### src/rtl/eq_audio_pkg.sv
// Shared types and constants for the 3-band equalizer audio path.
// Sample width and I2S slot geometry are common to the EQ core and its output stage.
package eq_audio_pkg;

  localparam int SAMPLE_W     = 24;
  localparam int I2S_SLOT_W   = 32;
  localparam int I2S_BCLK_DIV = 4;

  typedef logic signed [SAMPLE_W-1:0] sample_t;

  typedef struct packed {
    sample_t l;
    sample_t r;
  } stereo_t;

endpackage

### src/rtl/i2s_tx_serializer_if.sv
// Stereo sample handshake from the EQ core into the I2S transmitter.
interface i2s_tx_serializer_if #(
  parameter int DATA_W = eq_audio_pkg::SAMPLE_W
);

  logic signed [DATA_W-1:0] s_data_l;
  logic signed [DATA_W-1:0] s_data_r;
  logic                     s_valid;
  logic                     s_ready;

  modport master (output s_data_l, output s_data_r, output s_valid, input s_ready);
  modport slave  (input s_data_l, input s_data_r, input s_valid, output s_ready);

endinterface

### src/rtl/i2s_clkgen.sv
// I2S bit/frame timing: BCLK divider and frame position counters, registered BCLK/LRCLK,
// plus the bit (position advance) and frame (load) strobes for the shifter.
module i2s_clkgen import eq_audio_pkg::*; #(
  parameter int SLOT_W   = I2S_SLOT_W,
  parameter int BCLK_DIV = I2S_BCLK_DIV
) (
  input  logic clk,
  input  logic reset_n,
  input  logic en_i,
  output logic bclk_o,
  output logic lrclk_o,
  output logic bit_tick_o,
  output logic frame_tick_o
);

  localparam int DIV_W = $clog2(BCLK_DIV);
  localparam int P_W   = $clog2(2 * SLOT_W);

  localparam logic [DIV_W-1:0] DIV_LAST = DIV_W'(BCLK_DIV - 1);
  localparam logic [DIV_W-1:0] DIV_HALF = DIV_W'(BCLK_DIV / 2);
  localparam logic [P_W-1:0]   P_LAST   = P_W'(2 * SLOT_W - 1);
  localparam logic [P_W-1:0]   P_SLOT   = P_W'(SLOT_W);

  logic [DIV_W-1:0] div_cnt_q, div_cnt_d;
  logic [P_W-1:0]   p_q, p_d;
  logic             bclk_q, bclk_d;
  logic             lrclk_q, lrclk_d;
  logic             bit_tick, frame_tick;

  always_comb begin
    bit_tick   = en_i && (div_cnt_q == DIV_LAST);
    frame_tick = en_i && (div_cnt_q == '0) && (p_q == '0);
    div_cnt_d  = '0;
    p_d        = '0;
    bclk_d     = 1'b0;
    lrclk_d    = 1'b0;
    // Outputs follow the counter state one clk later, so they all switch together.
    if (en_i) begin
      div_cnt_d = bit_tick ? '0 : div_cnt_q + 1'b1;
      p_d       = p_q;
      if (bit_tick) begin
        p_d = (p_q == P_LAST) ? '0 : p_q + 1'b1;
      end
      bclk_d  = (div_cnt_q >= DIV_HALF);
      lrclk_d = (p_q >= P_SLOT);
    end
  end

  always_ff @(posedge clk or posedge reset_n) begin
    if (reset_n) begin
      div_cnt_q <= '0;
      p_q       <= '0;
      bclk_q    <= 1'b0;
      lrclk_q   <= 1'b0;
    end else begin
      div_cnt_q <= div_cnt_d;
      p_q       <= p_d;
      bclk_q    <= bclk_d;
      lrclk_q   <= lrclk_d;
    end
  end

  assign bclk_o       = bclk_q;
  assign lrclk_o      = lrclk_q;
  assign bit_tick_o   = bit_tick;
  assign frame_tick_o = frame_tick;

endmodule

### src/rtl/i2s_tx_serializer.sv
// I2S transmitter: one-entry stereo holding buffer, frame shifter and underrun/frame pulses.
// Reset input reset_n is asynchronous and active-high despite its name.
module i2s_tx_serializer import eq_audio_pkg::*; #(
  parameter int DATA_W   = SAMPLE_W,
  parameter int SLOT_W   = I2S_SLOT_W,
  parameter int BCLK_DIV = I2S_BCLK_DIV
) (
  input  logic              clk,
  input  logic              reset_n,
  input  logic              en,
  i2s_tx_serializer_if.slave s_if,
  output logic              i2s_bclk,
  output logic              i2s_lrclk,
  output logic              i2s_sdata,
  output logic              frame_start,
  output logic              underrun
);

  localparam int FRAME_W = 2 * SLOT_W;

  logic [DATA_W-1:0]  buf_l_q, buf_l_d;
  logic [DATA_W-1:0]  buf_r_q, buf_r_d;
  logic               full_q, full_d;
  logic [FRAME_W-1:0] shift_q, shift_d;
  logic               sdata_q, sdata_d;
  logic               bit_tick, frame_tick, accept;

  // One leading zero (I2S one-bit delay), sample MSB first, zero pad to the slot end.
  function automatic logic [SLOT_W-1:0] to_slot(input logic [DATA_W-1:0] s);
    logic [SLOT_W-1:0] slot;
    slot = '0;
    slot[SLOT_W-2 -: DATA_W] = s;
    return slot;
  endfunction

  i2s_clkgen #(
    .SLOT_W   (SLOT_W),
    .BCLK_DIV (BCLK_DIV)
  ) u_clkgen (
    .clk          (clk),
    .reset_n      (reset_n),
    .en_i         (en),
    .bclk_o       (i2s_bclk),
    .lrclk_o      (i2s_lrclk),
    .bit_tick_o   (bit_tick),
    .frame_tick_o (frame_tick)
  );

  always_comb begin
    buf_l_d = buf_l_q;
    buf_r_d = buf_r_q;
    full_d  = full_q;
    shift_d = shift_q;
    accept  = s_if.s_valid && !full_q;
    sdata_d = en && shift_q[FRAME_W-1];

    // Load needs a full buffer and accept an empty one, so they never contend.
    if (frame_tick && full_q) begin
      full_d = 1'b0;
    end
    if (accept) begin
      buf_l_d = s_if.s_data_l;
      buf_r_d = s_if.s_data_r;
      full_d  = 1'b1;
    end

    if (!en) begin
      shift_d = '0;
    end else if (frame_tick) begin
      shift_d = full_q ? {to_slot(buf_l_q), to_slot(buf_r_q)} : '0;
    end else if (bit_tick) begin
      shift_d = {shift_q[FRAME_W-2:0], 1'b0};
    end
  end

  always_ff @(posedge clk or posedge reset_n) begin
    if (reset_n) begin
      buf_l_q <= '0;
      buf_r_q <= '0;
      full_q  <= 1'b0;
      shift_q <= '0;
      sdata_q <= 1'b0;
    end else begin
      buf_l_q <= buf_l_d;
      buf_r_q <= buf_r_d;
      full_q  <= full_d;
      shift_q <= shift_d;
      sdata_q <= sdata_d;
    end
  end

  assign s_if.s_ready = !full_q;
  assign i2s_sdata    = sdata_q;
  assign frame_start  = frame_tick && !reset_n;
  assign underrun     = frame_start && !full_q;

endmodule

### src/flat_wrapper.sv
// flat-port wrapper written by rule: the top's interface ports become plain ports
module i2s_tx_serializer_flat import eq_audio_pkg::*;
#(
  parameter int DATA_W   = SAMPLE_W,
  parameter int SLOT_W   = I2S_SLOT_W,
  parameter int BCLK_DIV = I2S_BCLK_DIV
)
  (clk, reset_n, en, i2s_bclk, i2s_lrclk, i2s_sdata, frame_start, underrun, s_if_s_data_l, s_if_s_data_r, s_if_s_valid, s_if_s_ready);
  i2s_tx_serializer_if #(.DATA_W(DATA_W)) s_if_i ();
  input  logic clk;
  input  logic reset_n;
  input  logic en;
  output logic i2s_bclk;
  output logic i2s_lrclk;
  output logic i2s_sdata;
  output logic frame_start;
  output logic underrun;
  input wire logic [$bits(s_if_i.s_data_l)-1:0] s_if_s_data_l;
  input wire logic [$bits(s_if_i.s_data_r)-1:0] s_if_s_data_r;
  input wire logic [$bits(s_if_i.s_valid)-1:0] s_if_s_valid;
  output wire logic [$bits(s_if_i.s_ready)-1:0] s_if_s_ready;
  assign s_if_i.s_data_l = s_if_s_data_l;
  assign s_if_i.s_data_r = s_if_s_data_r;
  assign s_if_i.s_valid = s_if_s_valid;
  assign s_if_s_ready = s_if_i.s_ready;
  i2s_tx_serializer #(.DATA_W(DATA_W), .SLOT_W(SLOT_W), .BCLK_DIV(BCLK_DIV)) u_core (.clk(clk), .reset_n(reset_n), .en(en), .s_if(s_if_i), .i2s_bclk(i2s_bclk), .i2s_lrclk(i2s_lrclk), .i2s_sdata(i2s_sdata), .frame_start(frame_start), .underrun(underrun));
endmodule
### config.mk
export PLATFORM = asap7
export DESIGN_NAME = i2s_tx_serializer_flat
export DESIGN_NICKNAME = d
export VERILOG_FILES = /design/src/rtl/eq_audio_pkg.sv /design/src/rtl/i2s_tx_serializer_if.sv /design/src/rtl/i2s_clkgen.sv /design/src/rtl/i2s_tx_serializer.sv /design/src/flat_wrapper.sv
export SDC_FILE = /design/constraint.sdc
export NUM_CORES = 1
export LEC_CHECK = 0
export BUFFER_PORTS_ARGS = -buffer_cell BUFx2_ASAP7_75t_R
export CORE_MARGIN = 3
export CORE_UTILIZATION = 50
export CORNER = TC
export CTS_CLUSTER_SIZE = 20
export DETAILED_ROUTE_END_ITERATION = 6
export MAX_ROUTING_LAYER = M5
export PLACE_DENSITY = 0.8
export SYNTH_ARGS = -nofsm -noshare
export SYNTH_HDL_FRONTEND = slang
export SYNTH_SLANG_ARGS = --single-unit
export TNS_END_PERCENT = 1
### constraint.sdc
# times in ps, capacitances in fF
create_clock -name clk -period 625 [get_ports clk]
set_input_delay 93.75 -clock clk [delete_from_list [all_inputs] [get_ports clk]]
set_output_delay 93.75 -clock clk [all_outputs]
set_load 1 [all_outputs]
==> metrics.txt, run 1 <==
hold_sp s_if_s_data_l[18]; sequential area share after synthesis 58.2%; drt initial violations roughly 170; Syn Inst Count 443; placed cells between 600 and 700; H-tree levels 4; fill count 703; cell row count 44; worst min-delay path category in -> reg; postcts setup bufs 0; Clock transition at path regs 14 ps; startpoint types register; RSZ-0062 raised after global routing false; r2r setup slk 245 ps; hold path cells 2; top cells by area, synth DFFASRHQNx1, AO222x2, OA21x2; Final Skew a little under 5 ps; Die Area 337 sq um; die width 18.3 microns; IO Count 58; Fmax achieved 2220 MHz; Avg Inst Size Synth 0.172 sq um; worst skew pair latency ~82 ps; Setup crit start u_core.u_clkgen.div_cnt_q[1]; Distinct cells, synth 22; FFs w/ async S/R, synth 100%; Setup-failing EPs final 0; routed length on M4 approximately 170 microns; Pre-antenna DRT Iters 4; routability cong. 0.598; Yosys top cell by area DFFASRHQNx1; slowest stage delay, CP 82 ps; Final ANT Viol Nets 0; predominant post-synthesis flop cell DFFASRHQNx1; CP Max Fanout 30; clock tree from TritonCTS done; Final Util 62.4%; CP max stage cell AND5x2; Total Power 0.770 mW; total gr overflow 0; largest net degree at the start of global routing between 90 and 100; Pleak about 57 nW; Slew Limit Fails 0; Crit path arrival time 356 ps; number of global-route vias before repair ~4400; wire length on M2 476 microns; slew margin rel. 15.6%; clock sink count 117; top cell type's share of synthesized area around three fifths; PD cells ~8400 mW/mm^2; status finished clean; Vias 4719; area grow syn2layout 19.7%; fin crit period 449 ps; Synth Cell Area between 70 and 80 sq um; Synth Register Bits ~120; first-pass GRT wire length 2.27 mm; nets@finish 658; share of cells above drive strength 1 32.8%; worst path required time between 500 and 600 ps; starting density of the core 52.1%; worst r2r dst u_core.shift_q[58]; final worst-path cycle share 71.9%; top post-synthesis cells by count DFFASRHQNx1, NAND2x1, INVx1, NOR2x1, OA21x2; Worst Tran Pin Value 270 ps; CP cell instances AND4x1, AND5x2, AND3x1, BUFx2; Hold EP u_core.buf_l_q[18]; setup TNS 0 ps; final wirelength ~1.4 mm; Root Driver BUFx4; nature of the critical path endpoint output pin; core area 146 sq um; M3 WL post-DR 678 microns; Critical R2R Launch u_core.u_clkgen.div_cnt_q[1]; number of I/O port buffers 57; drt wl/cell 1.97 microns; Vias per Instance between 6 and 7; count leader, synth DFFASRHQNx1; DRC Markers 0; VDD IR-drop max about 0.0022 V; final hold vios 0; design area 91.2 sq um; Multi-input gate area 26.9 sq um; crit path kind reg -> out; dpl cell area about 86 sq um; Ys Warns 1; register area roughly 44 sq um; Max-Cap Viols 0; Clock Tree Buf Depth 2; Post-DP HPWL 945 microns; path depth of the worst reg2reg path 4; PostCTS Resize Cnt 0; final std cells w/o fill 707; total track usage 6.70%; number of CTS-inserted buffers 17; # diodes 0; hold-fix buffers at CTS 0; die height 18.3 microns
## registers in the layout, indices dropped and copies added, names as in the netlist
register,flops
u_core.u_clkgen.div_cnt_q,2
u_core.u_clkgen.lrclk_o,1
u_core.full_q,1
u_core.u_clkgen.p_q,6
u_core.shift_q,57
u_core.buf_l_q,24
u_core.u_clkgen.bclk_o,1
u_core.i2s_sdata,1
u_core.buf_r_q,24
## through the flow
step | worst slack [ps] | hold slack (ps)
floorplan | 1.52 | 55.5
global placement | 224 | 57.4
detailed placement | 219 | 57.6
CTS | 177 | 31.6
global route | 164 | 28.7
finish | 176 | 34.7
## layer usage
layer	part of all wire, %	global-route usage [%]	vias to the layer above
M7	0	-	-
M6	0	-	0
M5	4.9	2.24	0
M4	12	2.87	61
M3	49	9.55	282
M2	34	10.7	2641
M1	-	-	1735
## cells in the final DEF (no fill, tap or decap), drive strengths merged, types with 2 or more instances in the layout
cell type	count
DFFASRHQN	117
NAND2	55
AO222	47
AND3	5
NOR2	53
BUF	92
INV	54
XOR2	2
AND2	6
OR2	4
OAI22	9
OR3	3
TIEHI	117
OA21	48
OAI21	2
## report_power, final
part           leakage [nW]  switching (mW)  internal [mW]
sequential             19.1          0.0494          0.271
clock                  7.79          0.0846          0.172
combinational          30.2          0.0922          0.101
## cells by family after synthesis
family | after synthesis | synth area share, %
and+or+nand+nor | 129 | 15.2
DFF | 117 | 58.2
AOI/OAI and AO/OA | 107 | 19.4
buffers and inverters | 86 | 6.54
xor gates and xnor gates | 3 | 0.631
other | 1 | 0.0574
## worst max-delay path: cells and delay by family, from the launching register on
family                 cells  cell delay, ps
buffers and inverters      1              22
flip-flops                 1              81
AND/OR/NAND/NOR            3             162
## worst max path at each step
stage                         endpoint  slack [ps]  cells after the start
finish                        underrun         176                      4
global route                  underrun         164                      4
CTS                        frame_start         177                      4
detailed placement  u_core.shift_q[11]         219                      5
global placement    u_core.shift_q[10]         224                      5
floorplan                     underrun           2                      2
## final cells by class
cell class / count / share of cell area (%)
Inverter: 54 / 2.62
Tie cell: 117 / 5.61
Clock buffer: 32 / 5.99
Multi-Input combinational cell: 239 / 29.4
Timing Repair Buffer: 60 / 4.91
Tap cell: 88 / 2.81
Sequential cell: 117 / 48.6
No activity file was read; power rests on OpenSTA's default activity.
==> run 2: changes to the inputs <==
Settings changed: ABC_AREA set to 1, PLACE_DENSITY 0.8 to 0.76.
Clock period 625 ps to 470 ps, I/O delays scaled along.
==> run 2 against run 1 <==
  * First-iteration DRC count is 10% lower
  * Register-to-register slack worse by 110 ps
  * Flip-flop and latch count stayed put
  * Combinational power is 62% higher
  * Synthesized area is 29% higher
  * Clock-buffer cell count is 3 lower
  * Design area is 24% higher
  * Critical path depth is 1 higher
  * Sequential power is 6.9% higher
==> metrics.txt, run 2 <==
number of I/O port buffers between 50 and 60; Vias per Instance 6.38; WP buf/inv 2; setup TNS 0 ps; nature of the critical path endpoint output pin; switching pwr 0.338 mW; worst slack, placed 139 ps; number of global-route vias before repair 5802; die width 20.0 microns; max reg flops 57; Multi-input gate area roughly 45 sq um; area grow syn2layout 14.7%; CP cell instances NAND2x1, NOR2x1, BUFx6f, AND3x1, BUFx2; Crit path arrival time about 320 ps; VDD IR-drop max approximately 0.0031 V; RSZ-0062 raised after global routing false; number of CTS-inserted buffers 17; cell row count 51; top cell type's share of synthesized area roughly 45%; Vias 6248; Pleak 72.5 nW; IO Count 58; Setup crit start u_core.u_clkgen.p_q[3]; final std cells w/o fill 979; H-tree levels 4; critical path depth 5; postcts setup bufs 0; top post-synthesis cells by count DFFASRHQNx1, INVx1, NAND2x1, NOR2x1, AO21x1; worst min-delay path category in -> reg; Critical R2R Launch u_core.u_clkgen.div_cnt_q[1]; count leader, synth DFFASRHQNx1; cell internal pwr 0.635 mW; starting density of the core between 50% and 60%; DRC Markers 0; Fmax achieved approximately 2500 MHz; fill count between 1000 and 1500; total track usage under 10%; r2r setup slk between 100 and 150 ps; clock tree from TritonCTS done; fin crit period 394 ps; share of cells above drive strength 1 about 14%; Max-Cap Viols 0; PostCTS Resize Cnt 0; Logic pwr share 32.1%; crit path kind reg -> out; path depth of the worst reg2reg path 6; slew margin rel. 19.8%; Syn Inst Count slightly above 700; placed cells 948; Synth Cell Area about 100 sq um; Ys Warns 1; Die Area 401 sq um; first-pass GRT wire length just under 3 mm; Yosys top cell by area DFFASRHQNx1; Final Skew 5.06 ps; CP max stage cell DFFASRHQNx1; worst path required time around 400 ps; commonest cells after routing, fill and taps aside DFFASRHQNx1, TIEHIx1, INVx1, NAND2x1, NOR2x1; worst skew pair latency 82 ps; hold-fix buffers at CTS 0; nets@finish just over 900; status finished clean; wire length on M2 631 microns; final hold vios 0; sequential area share after synthesis 45.1%; final wirelength 1.78 mm; top cells by area, synth DFFASRHQNx1, NAND2x1, NOR3x1; routed length on M4 ~200 microns; worst r2r dst u_core.shift_q[17]; Distinct cells, synth 22; Worst Tran Pin Value 257 ps; final worst-path cycle share 83.9%; CP top delay family simple AND/OR/NAND/NOR gates; Root Driver BUFx4; final setup margin 75.7 ps; drt initial violations 152; Clock Power Share 32.7%; Synth Register Bits 117; startpoint types register; register area 44.4 sq um; Avg Inst Size Synth 0.139 sq um; M3 WL post-DR 866 microns; routability cong. 0.576; predominant post-synthesis flop cell DFFASRHQNx1; CP Max Fanout 48; design area 113 sq um; dpl cell area 108 sq um; sw frac 34.7%; Clock Tree Buf Depth 2; FFs w/ async S/R, synth 100%; Pre-antenna DRT Iters 4; Sequential Power Share 35.2%; critical path endpoint frame_start; die height 20.0 microns; slowest stage delay, CP 73 ps; Setup-failing EPs final 0; clock sink count 117; Post-DP HPWL 1.22 mm; Clock transition at path regs around 14 ps; Max Used Layer M5; # diodes 0; Largest regs u_core.shift_q: 57 flops, u_core.buf_l_q: 24 flops, u_core.buf_r_q: 24 flops; Final ANT Viol Nets 0; PD cells 8640 mW/mm^2; Largest Register u_core.shift_q; largest net degree at the start of global routing slightly above 80; total gr overflow 0; drt wl/cell between 1.5 and 2 microns; core area 193 sq um; Slew Limit Fails 0
==> run 2: cell families after synthesis <==
group / Yosys count / share of synthesized area, %
simple gates: 268 / 27.6
compound gates: 162 / 17.9
buf+inv: 161 / 9.34
flops: 117 / 45.1
other cells: 1 / 0.0445
==> run 2: layout make-up <==
| cell class | count | area share [%] |
|---|---|---|
| multi-input combinational | 430 | 39.6 |
| sequential | 117 | 39.4 |
| timing repair buffer | 72 | 5.06 |
| tie | 117 | 4.54 |
| inverter | 110 | 4.36 |
| clock buffer | 29 | 4.27 |
| tap | 102 | 2.64 |
| clock inverter | 2 | 0.129 |
==> run 2: worst register-to-register path: cells and delay by family (launching register included) <==
kind | cells | stage delay [ps]
simple gates | 3 | 119
compound gates | 2 | 38
buf+inv | 1 | 69
flops | 1 | 83
==> run 2: layer usage <==
layer	vias to the layer above	GRT usage (%)
M2	3464	11.8
M6	0	-
M4	55	2.10
M3	291	10.6
M5	0	2.17
M1	2438	-
M7	-	-
==> run 2: worst min path at each step <==
stage	startpoint	end	slack, ps	depth (start not counted)
finish	s_if_s_data_r[2]	u_core.buf_r_q[2]	8	2
global route	s_if_s_data_r[2]	u_core.buf_r_q[2]	3	2
CTS	s_if_s_data_r[6]	u_core.buf_r_q[6]	5	2
detailed placement	u_core.shift_q[63]	u_core.i2s_sdata	60	1
global placement	u_core.shift_q[63]	u_core.i2s_sdata	61	1
floorplan	u_core.shift_q[63]	u_core.i2s_sdata	57	1
==> run 2: per-stage QoR <==
stage	hold WS (ps)	utilization, %	power, mW
floorplan	57.1	-	0.630
CTS	4.69	58.5	0.977
global route	3.48	58.5	1.01
detailed placement	59.8	55.9	0.660
global placement	61.4	55.9	0.656
finish	8.28	58.5	0.973
==> run 2: power by group through the flow <==
stage               Sequential [mW]  Clock, mW  Combinational (mW)
CTS                           0.343      0.321               0.314
floorplan                     0.344          0               0.286
detailed placement            0.347          0               0.313
global placement              0.346          0               0.310
global route                  0.346      0.331               0.330
finish                        0.342      0.318               0.312
==> run 3: changes to the inputs <==
Clock period 470 ps to 410 ps, I/O delays scaled along.
==> run 3 against run 2 <==
  * Die area unchanged
  * Largest cell class unchanged
  * Clock power up 24%
  * Critical path depth unchanged
  * Via count down 0.45%
  * Wire length down 1.2%
  * Highest routed layer unchanged
  * First-iteration DRC count up 8.6%
==> metrics.txt, run 3 (synthesis gave the netlist of run 2 again) <==
starting density of the core around half; Clock Tree Buf Depth 2; Largest Register u_core.shift_q; slew margin rel. 30.4%; Worst Tran Pin Value 223 ps; clock sink count 117; r2r setup slk 90 ps; final worst-path cycle share 98.2%; die width 20.0 microns; nets@finish 930; final std cells w/o fill between 900 and 1000; share of cells above drive strength 1 roughly 15%; Root Driver BUFx4; PD cells around 10000 mW/mm^2; routed length on M4 186 microns; total gr overflow 0; drt wl/cell roughly 1.8 microns; Fmax achieved 2480 MHz; Clock transition at path regs 14 ps; placed cells 953; dpl cell area 108 sq um; Max-Cap Viols 0; status finished clean; crit path kind reg -> out; final hold vios 0; number of global-route vias before repair 5726; largest net degree at the start of global routing 85; worst path required time 349 ps; Total Power 1.15 mW; Vias per Instance between 6 and 7; Slew Limit Fails 0; worst skew pair latency between 80 and 90 ps; Vias between 6000 and 7000; design area ~110 sq um; commonest cells after routing, fill and taps aside DFFASRHQNx1, TIEHIx1, INVx1, NAND2x1; total track usage a little under 7%; IO Count 58; CP Max Fanout 32; core area 193 sq um; final wirelength 1.76 mm; DRC Markers 0; wire length on M2 approximately 650 microns; Hold Slack ~7.4 ps; worst slack, placed 99.7 ps; Final ANT Viol Nets 0; # diodes 0; max reg flops 57; Pre-antenna DRT Iters 3; setup TNS 0 ps; worst min-delay path category in -> reg; cell row count 51; Crit path arrival time approximately 340 ps; Largest regs u_core.shift_q: 57 flops, u_core.buf_l_q: 24 flops, u_core.buf_r_q: 24 flops; drt initial violations 165; final setup margin 7.53 ps; routability cong. 0.568; number of I/O port buffers 57; RSZ-0062 raised after global routing false; VDD IR-drop max 0.00340 V; Setup-failing EPs final 0; Final Util 59.3%; Final Skew 8.53 ps; clock tree from TritonCTS done; die height 20.0 microns; nature of the critical path endpoint output pin; H-tree levels 4; number of CTS-inserted buffers 17; Die Area 401 sq um; startpoint types register; fin crit period 402 ps; area grow syn2layout 16.2%; first-pass GRT wire length between 2 and 3 mm; M3 WL post-DR 846 microns; Post-DP HPWL about 1.2 mm; Pleak about 74 nW
-- run 3: cell count changes in the layout (fill, tap and decap cells not counted), sizes merged --
| cell | previous run | this run |
|---|---|---|
| BUF | 101 | 112 |
| INV | 112 | 115 |
-- run 3: path summary, 6_finish.rpt --
path	startpoint	end	cells after the start
worst max register to register	u_core.u_clkgen.p_q[1]	u_core.shift_q[26]	5
min in group asynchronous	reset_n	u_core.shift_q[7]	3
worst min register to register	u_core.u_clkgen.p_q[5]	u_core.u_clkgen.lrclk_o	1
worst max-delay path	u_core.u_clkgen.p_q[3]	frame_start	5
max in group asynchronous	reset_n	u_core.shift_q[19]	4
worst min-delay path	s_if_s_data_l[7]	u_core.buf_l_q[7]	3
-- run 3: timing repair --
action	in CTS	in global routing
setup buffers	0	0
setup endpoints to repair	0	1
endpoints found under the hold margin	7	5
hold buffers	7	1
gates resized for setup	0	1
-- run 3: per-layer routing --
metal	share of wire, %	vias to the layer above	global-route usage (%)
M5	4.6	0	2.18
M1	-	2465	-
M4	11	47	2.29
M3	48	272	10.2
M2	37	3436	11.4
M6	0	0	-
M7	0	-	-
-- run 3: layout make-up --
type | instances | area, sq um
Clock inverter | 5 | 0.365
Tie cell | 117 | 5.12
Inverter | 110 | 4.91
Fill cell | 1042 | 78.5
Clock buffer | 27 | 5.06
Tap cell | 102 | 2.97
Timing Repair Buffer | 85 | 6.68
Multi-Input combinational cell | 430 | 44.7
Sequential cell | 117 | 44.4
-- run 3: power by group --
part	switching [mW]	leakage (nW)	total [mW]	internal [mW]
Sequential	0.0365	18.0	0.398	0.361
Clock	0.139	7.80	0.393	0.254
Combinational	0.221	48.6	0.359	0.138
-- run 3: critical path: stages (launching register included) --
cell and delay (ps):
DFFASRHQNx1 71, NAND2x1 23, NOR2x1 24, BUFx4 57
AND3x1 38, BUFx2 20
